[config.mk]
export PLATFORM = ihp-sg13g2
export DESIGN_NAME = vdc_angle_gen_flat
export DESIGN_NICKNAME = d
export VERILOG_FILES = /design/src/rtl/vdc_angle_if.sv /design/src/rtl/vdc_angle_gen.sv /design/src/flat_wrapper.sv
export SDC_FILE = /design/constraint.sdc
export NUM_CORES = 1
export LEC_CHECK = 0
export ABC_AREA = 1
export ABC_CLOCK_PERIOD_IN_PS = 6600
export BUFFER_PORTS_ARGS = -buffer_cell sg13g2_buf_4
export CORE_MARGIN = 20
export CORE_UTILIZATION = 35
export CTS_CLUSTER_DIAMETER = 30
export DETAILED_ROUTE_END_ITERATION = 16
export GPL_ROUTABILITY_DRIVEN = 0
export HOLD_SLACK_MARGIN = 0.1
export PLACE_DENSITY = 0.51
export SKIP_LAST_GASP = 1
export SYNTH_ARGS = -nofsm -noshare
export SYNTH_HDL_FRONTEND = slang
export SYNTH_SLANG_ARGS = --single-unit
[constraint.sdc]
create_clock -name clk -period 6.6 [get_ports clk]
set_input_delay 0.99 -clock clk [delete_from_list [all_inputs] [get_ports clk]]
set_output_delay 0.99 -clock clk [all_outputs]
set_load 0.01 [all_outputs]
[src/rtl/vdc_angle_if.sv]
// Angle-stream interface between the van der Corput generator and its
// controller / downstream trig LUT stage.
interface vdc_angle_if #(
    parameter int KW = 32,
    parameter int AW = 16
);
    logic          start;
    logic [KW-1:0] seed;
    logic          halt;
    logic [AW-1:0] angle;
    logic          angle_valid;
    logic          angle_ready;
    logic [KW-1:0] index;
    logic          busy;

    // angle/index transfer on a cycle where angle_valid && angle_ready; while
    // angle_valid is high and not accepted, angle and index are held stable and
    // angle_valid is never withdrawn (only a start abort or reset clears it).
    modport master (
        output start, seed, halt, angle_ready,
        input  angle, angle_valid, index, busy
    );

    modport slave (
        input  start, seed, halt, angle_ready,
        output angle, angle_valid, index, busy
    );
endinterface

[src/rtl/vdc_angle_gen.sv]
// Sequential base-BASE van der Corput angle generator: digit extraction of k
// followed by Horner accumulation gives angle = floor(vdc(k) * 2^AW) exactly.
module vdc_angle_gen #(
    parameter int BASE   = 2,
    parameter int KW     = 32,
    parameter int AW     = 16,
    parameter int DIGITS = 32
) (
    input  logic       clk,
    input  logic       rst_n,
    vdc_angle_if.slave bus,
    output logic [1:0] state_dbg
);
    localparam int DW   = $clog2(BASE);
    localparam int ACCW = AW + $clog2(BASE) + 1;
    localparam int NW   = $clog2(DIGITS + 1);
    localparam int IW   = (DIGITS > 1) ? $clog2(DIGITS) : 1;
    localparam logic [KW-1:0]   BASE_K = KW'(BASE);
    localparam logic [ACCW-1:0] BASE_A = ACCW'(BASE);

    typedef enum logic [1:0] {
        IDLE   = 2'd0,
        DIGIT  = 2'd1,
        HORNER = 2'd2,
        OUT    = 2'd3
    } state_t;

    state_t          state;
    logic [KW-1:0]   k;
    logic [KW-1:0]   k_work;
    logic [ACCW-1:0] acc;
    logic [NW-1:0]   ndig;
    logic [DW-1:0]   dbuf [DIGITS];
    logic            halt_pend;
    logic [AW-1:0]   angle_q;
    logic [KW-1:0]   index_q;
    logic            valid_q;

    logic [DW-1:0]   k_digit;
    logic [KW-1:0]   k_quot;
    logic [IW-1:0]   wr_ptr;
    logic [IW-1:0]   rd_ptr;
    logic [DW-1:0]   h_digit;
    logic [ACCW-1:0] acc_next;
    logic [KW-1:0]   k_inc;
    logic [KW-1:0]   seed_inc;

    // Constant-divisor / and %: power-of-two BASE collapses to shift and mask.
    always_comb begin
        k_digit  = DW'(k_work % BASE_K);
        k_quot   = k_work / BASE_K;
        wr_ptr   = IW'(ndig);
        rd_ptr   = IW'(ndig - NW'(1));
        h_digit  = dbuf[rd_ptr];
        acc_next = (acc + (ACCW'(h_digit) << AW)) / BASE_A;
        k_inc    = k + KW'(1);
        seed_inc = bus.seed + KW'(1);
    end

    always_ff @(posedge clk) begin
        if (!rst_n) begin
            state     <= IDLE;
            k         <= '0;
            k_work    <= '0;
            acc       <= '0;
            ndig      <= '0;
            halt_pend <= 1'b0;
            angle_q   <= '0;
            index_q   <= '0;
            valid_q   <= 1'b0;
        end else if (bus.start) begin
            // start loads from IDLE and also aborts any run in progress
            state     <= DIGIT;
            k         <= seed_inc;
            k_work    <= seed_inc;
            ndig      <= '0;
            halt_pend <= 1'b0;
            valid_q   <= 1'b0;
        end else begin
            if (state != IDLE && bus.halt) begin
                halt_pend <= 1'b1;
            end
            case (state)
                IDLE: begin
                end
                DIGIT: begin
                    if (k_work != '0) begin
                        dbuf[wr_ptr] <= k_digit;
                        k_work       <= k_quot;
                        ndig         <= ndig + NW'(1);
                    end else begin
                        acc   <= '0;
                        state <= HORNER;
                    end
                end
                HORNER: begin
                    // most significant digit of k is consumed first
                    if (ndig == '0) begin
                        angle_q <= acc[AW-1:0];
                        index_q <= k;
                        valid_q <= 1'b1;
                        state   <= OUT;
                    end else begin
                        acc  <= acc_next;
                        ndig <= ndig - NW'(1);
                        if (ndig == NW'(1)) begin
                            angle_q <= acc_next[AW-1:0];
                            index_q <= k;
                            valid_q <= 1'b1;
                            state   <= OUT;
                        end
                    end
                end
                OUT: begin
                    if (valid_q && bus.angle_ready) begin
                        valid_q <= 1'b0;
                        if (halt_pend || bus.halt) begin
                            halt_pend <= 1'b0;
                            state     <= IDLE;
                        end else begin
                            k      <= k_inc;
                            k_work <= k_inc;
                            ndig   <= '0;
                            state  <= DIGIT;
                        end
                    end
                end
                default: state <= IDLE;
            endcase
        end
    end

    assign bus.angle       = angle_q;
    assign bus.index       = index_q;
    assign bus.angle_valid = valid_q;
    assign bus.busy        = (state != IDLE);
    assign state_dbg       = state;
endmodule

[src/flat_wrapper.sv]
// flat-port wrapper written by rule: the top's interface ports become plain ports
module vdc_angle_gen_flat 
#(
    parameter int BASE   = 2,
    parameter int KW     = 32,
    parameter int AW     = 16,
    parameter int DIGITS = 32
)
  (clk, rst_n, state_dbg, bus_start, bus_seed, bus_halt, bus_angle_ready, bus_angle, bus_angle_valid, bus_index, bus_busy);
  vdc_angle_if #(.KW(KW), .AW(AW)) bus_i ();
  input  logic clk;
  input  logic rst_n;
  output logic [1:0] state_dbg;
  input wire logic [$bits(bus_i.start)-1:0] bus_start;
  input wire logic [$bits(bus_i.seed)-1:0] bus_seed;
  input wire logic [$bits(bus_i.halt)-1:0] bus_halt;
  input wire logic [$bits(bus_i.angle_ready)-1:0] bus_angle_ready;
  output wire logic [$bits(bus_i.angle)-1:0] bus_angle;
  output wire logic [$bits(bus_i.angle_valid)-1:0] bus_angle_valid;
  output wire logic [$bits(bus_i.index)-1:0] bus_index;
  output wire logic [$bits(bus_i.busy)-1:0] bus_busy;
  assign bus_i.start = bus_start;
  assign bus_i.seed = bus_seed;
  assign bus_i.halt = bus_halt;
  assign bus_i.angle_ready = bus_angle_ready;
  assign bus_angle = bus_i.angle;
  assign bus_angle_valid = bus_i.angle_valid;
  assign bus_index = bus_i.index;
  assign bus_busy = bus_i.busy;
  vdc_angle_gen #(.BASE(BASE), .KW(KW), .AW(AW), .DIGITS(DIGITS)) u_core (.clk(clk), .rst_n(rst_n), .bus(bus_i), .state_dbg(state_dbg));
endmodule
==> results_dict.tcl, run 1 <==
set metrics [dict create \
    arrival_ps 3930 \
    fin_area_um2 20900 \
    r2r_end "u_core.k_work[31]" \
    crit_required_ps 6840 \
    path_cells "buf_4 -> nand3_1 -> nor3_2 -> nand2_1 -> nor2b_1 -> nand2_1 -> nor3_2 -> nand4_1 -> nor3_2 -> nand4_1 -> nor2_1 -> nand3_1 -> nor3_2 -> nand3_1 -> nor2_1 -> nand3_1 -> nand2_1 -> nand2_1 -> nand2_1 -> nand3_1 -> a21oi_1" \
    h-tree-depth 5 \
    powerDensity_nw_per_um2 132 \
    max_cap_violations 0 \
    violations "fanout limit" \
    ant_nets 0 \
    fmax_mhz 272 \
    drtIter0Drc 260 \
    finalSetupViolCount 0 \
    antennaDiodeCount 0 \
    cts.path.max_buffers 3 \
    ys_ff_latch 171 \
    grt_max_degree 17 \
    syn_area_um2 16700 \
    grt_pass1_vias 8859 \
    whs_endpoint "u_core.dbuf[1]" \
    synthTopCellsByArea "dfrbpq_1, o21ai_1, a21oi_1" \
    end_kind "register" \
    rrSetupSlack_ps 3370 \
    p_leak_nw 1730 \
    cp_max_fo 5 \
    crit_family "simple AND/OR/NAND/NOR gates" \
    io_buffers 88 \
    grt_usage 0.0736 \
    rsz0062_at_grt "false" \
    globalRouteOverflowTotal 0 \
    yosys.area.top_type "dfrbpq_1" \
    crit_slowest_cell "nand4_1" \
    taps 0 \
    nets 1508 \
    tightest_slew_ps 708 \
    pin_count 89 \
    hp-class "reg -> reg" \
    insertion_delay_ps 380 \
    avgSynthCellArea_um2 14.6 \
    hold_path_depth 2 \
    worstReg2RegStart "u_core.k[0]" \
    slowest_delay_ps 290 \
    min_from "u_core.dbuf[1]" \
    critPathKind "in -> reg" \
    vias 8428 \
    postPlaceCellArea_um2 19300 \
    slew_headroom 0.718 \
    syn_inst 1145 \
    placementRows 57 \
    cts_hold_buf 0 \
    cts-root-buf "buf_8" \
    area_growth_pct 25.0 \
    clkSlewWorstSetupHoldPaths_ps 30 \
    final.setup.tns_ps 0 \
    cts_buffers 49 \
    reg2reg_depth 16 \
    synthDominantCellAreaShare 0.502 \
    post-cts-setup-buffers 0 \
    grt_pass1_wl_um 57700 \
    yosysSeqAreaShare 0.502 \
    die_h_um 258 \
    period_needed_ps 3680 \
    yosysWarnings 1 \
    dieArea_um2 66700 \
    drt-pass1-iter-count 4 \
    crit_path_start_kind "input port" \
    vias_per_cell 5.69 \
    dp_hpwl_um 28300 \
    cts.sinks 171 \
    die_w_um 258 \
    post-route-drc-count 0 \
    period_share 0.558 \
    antenna_found_initial 0 \
    drv_fanout 1 \
    wl_per_cell_um 24.6 \
    synth.distinct_cells 28 \
    cts_resized 0 \
    fillCellCount 2907 \
    cts_tree "done" \
    drive_gt1_frac 0.103 \
    skew_ps 13.0 \
    status "finished with violations" \
    path_buf_inv 1 \
    ir_worst_vdd_v 0.00280 \
    start_util 0.355 \
    hold_viol 0 \
    core_um2 47000 \
    wl_um 36400 \
    layout.cells.most_common_list "dfrbpq_1, tiehi, o21ai_1" \
    drv_slew 0 \
]
[cell type report]
cell class                 instances  area [um2]  share of cell area
tie                              171        1240              0.0595
inverter                         110         602              0.0289
timing repair buffer             176        1920              0.0919
sequential                       171        8380               0.402
multi-input combinational        792        7150               0.343
clock buffer                      49        1500              0.0721
clock inverter                    11        59.9             0.00287
[report_power, final]
part	total [mW]	internal (mW)	switching [mW]
Sequential	1.48	1.46	0.0215
Combinational	0.188	0.0667	0.122
Clock	1.08	0.724	0.350
[sequential cells by signal, indices dropped and copies added, names as in the netlist]
register and cells:
u_core.ndig 6, u_core.k_work 32, u_core.bus.index 32, u_core.k 32, u_core.dbuf 32, u_core.acc 17
u_core.bus.angle 16, u_core.state_dbg 2, u_core.bus.angle_valid 1, u_core.halt_pend 1
[per-layer routing]
| metal | track usage | vias to the layer above | wire [um] |
|---|---|---|---|
| Metal1 | - | 4554 | - |
| Metal2 | 0.163 | 3809 | 18100 |
| Metal3 | 0.133 | 65 | 18000 |
| Metal4 | 0.000328 | 0 | 384 |
| Metal5 | 0 | - | 0 |
[worst max path at each step]
stage | start | end | cells after the start
after floorplan | bus_seed[2] | u_core.k_work[31] | 20
after global placement | bus_seed[1] | u_core.k_work[31] | 21
after detailed placement | bus_seed[1] | u_core.k_work[31] | 21
after CTS | bus_seed[1] | u_core.k_work[31] | 21
after global routing | bus_seed[0] | u_core.k_work[31] | 21
final | bus_seed[1] | u_core.k_work[31] | 21
[cells by family (layout without fill, tap and decap cells)]
logic type	count (synthesis)	count (layout)	share of synthesized area
xor+xnor	15	15	0.0131
flops	171	171	0.502
simple gates	431	431	0.215
compound gates	346	346	0.201
other cells	1	171	0.000435
buf+inv	181	346	0.0684
[per-stage QoR]
step	instances	worst slack, ps	power, mW	util	hold WS, ps
after floorplan	1315	3370	1.60	-	264
after global placement	1420	2600	1.68	0.411	277
after detailed placement	1420	2520	1.68	0.411	283
after CTS	1480	2950	2.77	0.444	291
after global routing	1480	2570	2.84	0.444	307
final	1480	2920	2.74	0.444	289
[cells in the mapped netlist (all sizes together)]
cell and instances:
a21oi 135, nand2b 14, buf 71, nor4 11
xor2 1, nor2b 7, nand2 127, nor3 85
and3 2, tiehi 1, and2 8, nand3 30
o21ai 147, inv 110, nand3b 3, a21o 1
nand4 11, nor2 133, dfrbpq 171, xnor2 14
a22oi 38, a221oi 25
[worst register-to-register path, stage delays in order, from the launching register on]
cell,delay (ps)
dfrbpq_1,220
nand2_2,100
nor3_2,150
nand4_1,300
nor3_2,200
nand4_1,280
nor3_2,190
nand4_1,240
nor3_2,180
nand4_1,310
nor3_2,200
nand3_1,200
nor3_2,180
nand3_1,110
nand3_1,60
nand3_1,100
a21oi_1,90
(Power assumes the default switching activity.)
==> inputs of run 2 (changes only) <==
--- a/config.mk
+++ b/config.mk
@@ -6,7 +6,7 @@
 export NUM_CORES = 1
 export LEC_CHECK = 0
 export ABC_AREA = 1
-export ABC_CLOCK_PERIOD_IN_PS = 6600
+export ABC_CLOCK_PERIOD_IN_PS = 3000
 export BUFFER_PORTS_ARGS = -buffer_cell sg13g2_buf_4
 export CORE_MARGIN = 20
 export CORE_UTILIZATION = 35
@@ -14,7 +14,7 @@
 export DETAILED_ROUTE_END_ITERATION = 16
 export GPL_ROUTABILITY_DRIVEN = 0
 export HOLD_SLACK_MARGIN = 0.1
-export PLACE_DENSITY = 0.51
+export PLACE_DENSITY = 0.53
 export SKIP_LAST_GASP = 1
 export SYNTH_ARGS = -nofsm -noshare
 export SYNTH_HDL_FRONTEND = slang
==> constraint.sdc (replaced) <==
create_clock -name clk -period 3 [get_ports clk]
set_input_delay 0.45 -clock clk [delete_from_list [all_inputs] [get_ports clk]]
set_output_delay 0.45 -clock clk [all_outputs]
set_load 0.01 [all_outputs]
==> run 2 against run 1 <==
Effect of this change: the run still ends with fanout limit unresolved; setup slack worse by 2600 ps; sequential cell count stayed put; global-route usage hardly changed; utilization is 0.41 points higher; cell count is 1.7% higher; wire length is 0.60% higher; combinational power is 120% higher; critical path depth is 2 higher; critical path type unchanged; largest power group unchanged.
==> results_dict.tcl, run 2 (synthesis results as in run 1) <==
set metrics [dict create \
    status "finished with violations" \
    violations "fanout limit" \
    slowest_delay_ps 200 \
    grt_usage 0.0733 \
    period_needed_ps 2670 \
    drt-pass1-iter-count 4 \
    start_util 0.355 \
    drive_gt1_frac 0.103 \
    cts_hold_buf 0 \
    path_cells "buf_4 -> nand3_1 -> nor3_2 -> nand2_1 -> nor2b_1 -> nand2_1 -> nor3_2 -> nand4_1 -> buf_1 -> nor3_2 -> nand4_1 -> buf_1 -> nor2_1 -> nand3_1 -> nor3_2 -> nand3_1 -> nor2_1 -> nand3_1 -> nand2_1 -> nand2_1 -> nand2_1 -> nand3_1 -> a21oi_1" \
    globalRouteOverflowTotal 0 \
    max_cap_violations 0 \
    cts-root-buf "buf_8" \
    p_sw_frac 0.182 \
    vias_per_cell 5.74 \
    post-cts-setup-buffers 0 \
    finalSetupViolCount 0 \
    busiest_layer "Metal2" \
    ir_worst_vdd_v 0.00421 \
    cts_buffers 49 \
    dp_hpwl_um 28300 \
    route.metal4.wl_um 746 \
    taps 0 \
    ant_nets 0 \
    wl_per_cell_um 24.4 \
    end_kind "register" \
    tightest_slew_ps 699 \
    path_buf_inv 3 \
    drv_fanout 1 \
    nets 1533 \
    p_leak_nw 1700 \
    arrival_ps 2910 \
    hold_viol 0 \
    pin_count 89 \
    crit_slowest_cell "nor3_2" \
    vias 8635 \
    timing.hold.ws_ps 261 \
    fin_area_um2 21000 \
    period_share 0.889 \
    dieArea_um2 66700 \
    grt_max_degree 17 \
    grt_pass1_vias 8949 \
    metal2Wirelength_um 18400 \
    cts_resized 0 \
    area_growth_pct 26.2 \
    clkSlewWorstSetupHoldPaths_ps 30 \
    cts.path.max_buffers 3 \
    fmax_mhz 375 \
    net-switching-power_mw 1.10 \
    wl_um 36700 \
    drv_slew 0 \
    h-tree-depth 5 \
    layout.cells.most_common_list "dfrbpq_1, tiehi, o21ai_1" \
    post-route-drc-count 0 \
    power.internal_mw 4.95 \
    antenna_found_initial 0 \
    postPlaceCellArea_um2 19500 \
    cts_tree "done" \
    pwr-share-comb 0.069 \
    clockPowerShare 0.393 \
    hp-class "in -> reg" \
    powerDensity_nw_per_um2 287 \
    metal4_usage 0.00249 \
    die_h_um 258 \
    core_um2 47000 \
    die_w_um 258 \
    io_buffers 88 \
    use_metal2 0.166 \
    rsz0062_at_grt "false" \
    drtIter0Drc 334 \
    crit_path_start_kind "input port" \
    critPathKind "in -> reg" \
    routed-wl-metal3_um 17500 \
    cts.sinks 171 \
    skew_ps 7.35 \
    insertion_delay_ps 370 \
    crit_family "simple AND/OR/NAND/NOR gates" \
    slew_headroom 0.721 \
    antennaDiodeCount 0 \
    pwr-share-seq 0.538 \
    use_metal3 0.129 \
    placementRows 57 \
    grt_pass1_wl_um 57500 \
    final.setup.tns_ps 0 \
    cp_max_fo 4 \
    finalPower_mw 6.05 \
    crit_required_ps 3240 \
]
==> run 2: changes by cell type in the layout (fill, tap and decap cells not counted), sizes merged <==
cell,before,now
buf,225,250
==> run 2: stage by stage <==
step / setup slack, ps / util / instances
after floorplan: 314 / - / 1315
after global placement: 48.6 / 0.415 / 1445
after detailed placement: -21.6 / 0.415 / 1445
after CTS: 364 / 0.448 / 1505
after global routing: 54.5 / 0.448 / 1505
final: 333 / 0.448 / 1505
==> run 2: path summary, 6_finish.rpt <==
| check | from | to | slack, ps | depth (start not counted) |
|---|---|---|---|---|
| worst max-delay path | bus_seed[2] | u_core.k[31] | 330 | 23 |
| worst min register to register | u_core.halt_pend | u_core.halt_pend | 290 | 2 |
| worst min-delay path | rst_n | u_core.bus.index[30] | 260 | 3 |
| worst max register to register | u_core.k[0] | u_core.k[31] | 370 | 16 |
==> run 2: power by group through the flow <==
stage                     registers (mW)  logic, mW  clock network [mW]
final                               3.25      0.418                2.38
after global routing                3.26      0.474                2.51
after CTS                           3.25      0.418                2.42
after detailed placement            3.28      0.415                   0
after global placement              3.28      0.415                   0
after floorplan                     3.27      0.263                   0
==> run 2: worst min-delay path, stage by stage <==
cell and delay [ps]:
buf_4 70, o21ai_1 40, a21oi_1 30
==> run 2: final cells by class <==
cell class                 count  area, um2
fill                        2930      25900
sequential                   171       8380
multi-input combinational    792       7150
timing repair buffer         201       2110
clock buffer                  49       1500
tie                          171       1240
inverter                     110        602
clock inverter                11       59.9
==> run 2: routing by layer <==
metal | share of wire | vias to the layer above
Metal4 | 0.020 | 0
Metal3 | 0.48 | 114
Metal1 | - | 4612
Metal2 | 0.50 | 3909
Metal5 | 0 | -
==> inputs of run 3 (changes only) <==
--- a/config.mk
+++ b/config.mk
@@ -8,13 +8,13 @@
 export ABC_AREA = 1
 export ABC_CLOCK_PERIOD_IN_PS = 3000
 export BUFFER_PORTS_ARGS = -buffer_cell sg13g2_buf_4
-export CORE_MARGIN = 20
 export CORE_UTILIZATION = 35
 export CTS_CLUSTER_DIAMETER = 30
 export DETAILED_ROUTE_END_ITERATION = 16
 export GPL_ROUTABILITY_DRIVEN = 0
 export HOLD_SLACK_MARGIN = 0.1
 export PLACE_DENSITY = 0.53
+export REMOVE_ABC_BUFFERS = 1
 export SKIP_LAST_GASP = 1
 export SYNTH_ARGS = -nofsm -noshare
 export SYNTH_HDL_FRONTEND = slang
==> run 3 against run 2 <==
Effect of this change: the flow still finishes with violations (fanout limit); clock power about the same; sequential share of layout area increased by 0.10 points; via count down 1.4%; first-iteration DRC count decreased by 10%; sequential cell count unchanged; register-to-register slack got worse by 30 ps; clock-buffer cell count unchanged; worst hold slack gained 19 ps; wire length down 1.1%; critical path type is now reg -> reg.
==> results_dict.tcl, run 3 (synthesis results as in run 1) <==
set metrics [dict create \
    cts.sinks 171 \
    globalRouteOverflowTotal 0 \
    max_cap_violations 0 \
    layout.cells.most_common_list "dfrbpq_1, tiehi, o21ai_1" \
    vias 8514 \
    drt-pass1-iter-count 4 \
    insertion_delay_ps 380 \
    arrival_ps 2900 \
    antennaDiodeCount 0 \
    crit_path_start_kind "register" \
    skew_ps 13.8 \
    reg2reg_depth 16 \
    fmax_mhz 376 \
    cts-root-buf "buf_8" \
    final.setup.tns_ps 0 \
    taps 0 \
    dp.cells 1438 \
    pin_count 89 \
    wl_um 36200 \
    h-tree-depth 5 \
    cts.path.max_buffers 3 \
    placementRows 57 \
    cts_tree "done" \
    die_h_um 253 \
    crit_start "u_core.k[0]" \
    nets 1526 \
    tightest_slew_ps 658 \
    rrSetupSlack_ps 340 \
    critPathKind "reg -> reg" \
    drv_fanout 1 \
    start_util 0.355 \
    cts_hold_buf 0 \
    core_um2 47000 \
    r2r_end "u_core.k[31]" \
    period_share 0.887 \
    grt_pass1_wl_um 57900 \
    end_kind "register" \
    dp_hpwl_um 28200 \
    ir_worst_vdd_v 0.00364 \
    drtIter0Drc 299 \
    antenna_found_initial 0 \
    dieArea_um2 64200 \
    cp_max_fo 4 \
    cts_buffers 49 \
    hold_path_depth 3 \
    grt_usage 0.0756 \
    cts_resized 0 \
    area_growth_pct 25.9 \
    rsz0062_at_grt "false" \
    ant_nets 0 \
    layout.cells.non_filler 1498 \
    die_w_um 253 \
    pre_cts_ws_ps 7.93 \
    drv_slew 0 \
    vias_per_cell 5.68 \
    wl_per_cell_um 24.2 \
    drive_gt1_frac 0.104 \
    clkSlewWorstSetupHoldPaths_ps 30 \
    grt_pass1_vias 8910 \
    post-cts-setup-buffers 0 \
    io_buffers 88 \
    powerDensity_nw_per_um2 287 \
    hold_viol 0 \
    period_needed_ps 2660 \
    crit_required_ps 3240 \
    hp-class "in -> reg" \
    status "finished with violations" \
    worstReg2RegStart "u_core.k[0]" \
    post-route-drc-count 0 \
    p_leak_nw 1700 \
    fillCellCount 2981 \
    finalSetupViolCount 0 \
    crit_path_end "u_core.k[31]" \
    setup_ws_ps 340 \
    grt_max_degree 17 \
    violations "fanout limit" \
    slew_headroom 0.738 \
]
[run 3: cell count changes in the layout (fill, tap and decap cells not counted)]
cell,before,now
buf_2,2,4
buf_4,89,88
buf_1,110,102
[run 3: layout make-up]
type                            instances  area [um2]  area share
Clock buffer                           49        1500      0.0717
Clock inverter                         11        59.9     0.00285
Inverter                              110         602      0.0287
Multi-Input combinational cell        792        7150       0.341
Sequential cell                       171        8380       0.399
Tie cell                              171        1240      0.0591
Timing Repair Buffer                  194        2050      0.0979
[run 3: critical path, stage by stage, from the launching register on]
cell      delay, ps
dfrbpq_1        220
nand2_2          90
nor3_2          110
nand4_1         210
nor3_2          120
nand4_1         190
nor3_2          130
nand4_1         220
nor3_2          160
nand4_1         210
nor3_2          130
nand3_1         190
nor3_2          190
nand3_1         110
nand3_1          60
nand3_1         100
a21oi_1          80
[run 3: how the worst min path moves through the flow]
stage / slack (ps) / start / endpoint
after global placement: 280 / u_core.dbuf[26] / u_core.dbuf[26]
final: 280 / bus_halt / u_core.halt_pend
after detailed placement: 280 / u_core.dbuf[28] / u_core.dbuf[28]
after global routing: 240 / bus_halt / u_core.halt_pend
after floorplan: 260 / u_core.halt_pend / u_core.halt_pend
after CTS: 240 / bus_halt / u_core.halt_pend
[run 3: routing by layer]
layer	wire (um)	vias up	GRT usage	share of wire
Metal1	-	4592	-	-
Metal2	18900	3818	0.181	0.52
Metal3	16800	102	0.126	0.46
Metal4	540	2	0.000540	0.015
Metal5	2	-	0	0.000055
[run 3: per-stage QoR]
step	area, um2	util	power [mW]	hold slack, ps
2_1_floorplan	17400	-	3.50	264
3_3_place_gp	19400	0.414	3.69	278
3_5_place_dp	19400	0.414	3.69	282
4_1_cts	21000	0.447	6.08	238
5_1_grt	21000	0.447	6.25	241
6_report	21000	0.447	6.03	279
[run 3: power breakdown]
| group | internal (mW) | switching (mW) | total (mW) |
|---|---|---|---|
| Clock | 1.59 | 0.765 | 2.36 |
| Combinational | 0.147 | 0.267 | 0.415 |
| Sequential | 3.21 | 0.0481 | 3.25 |
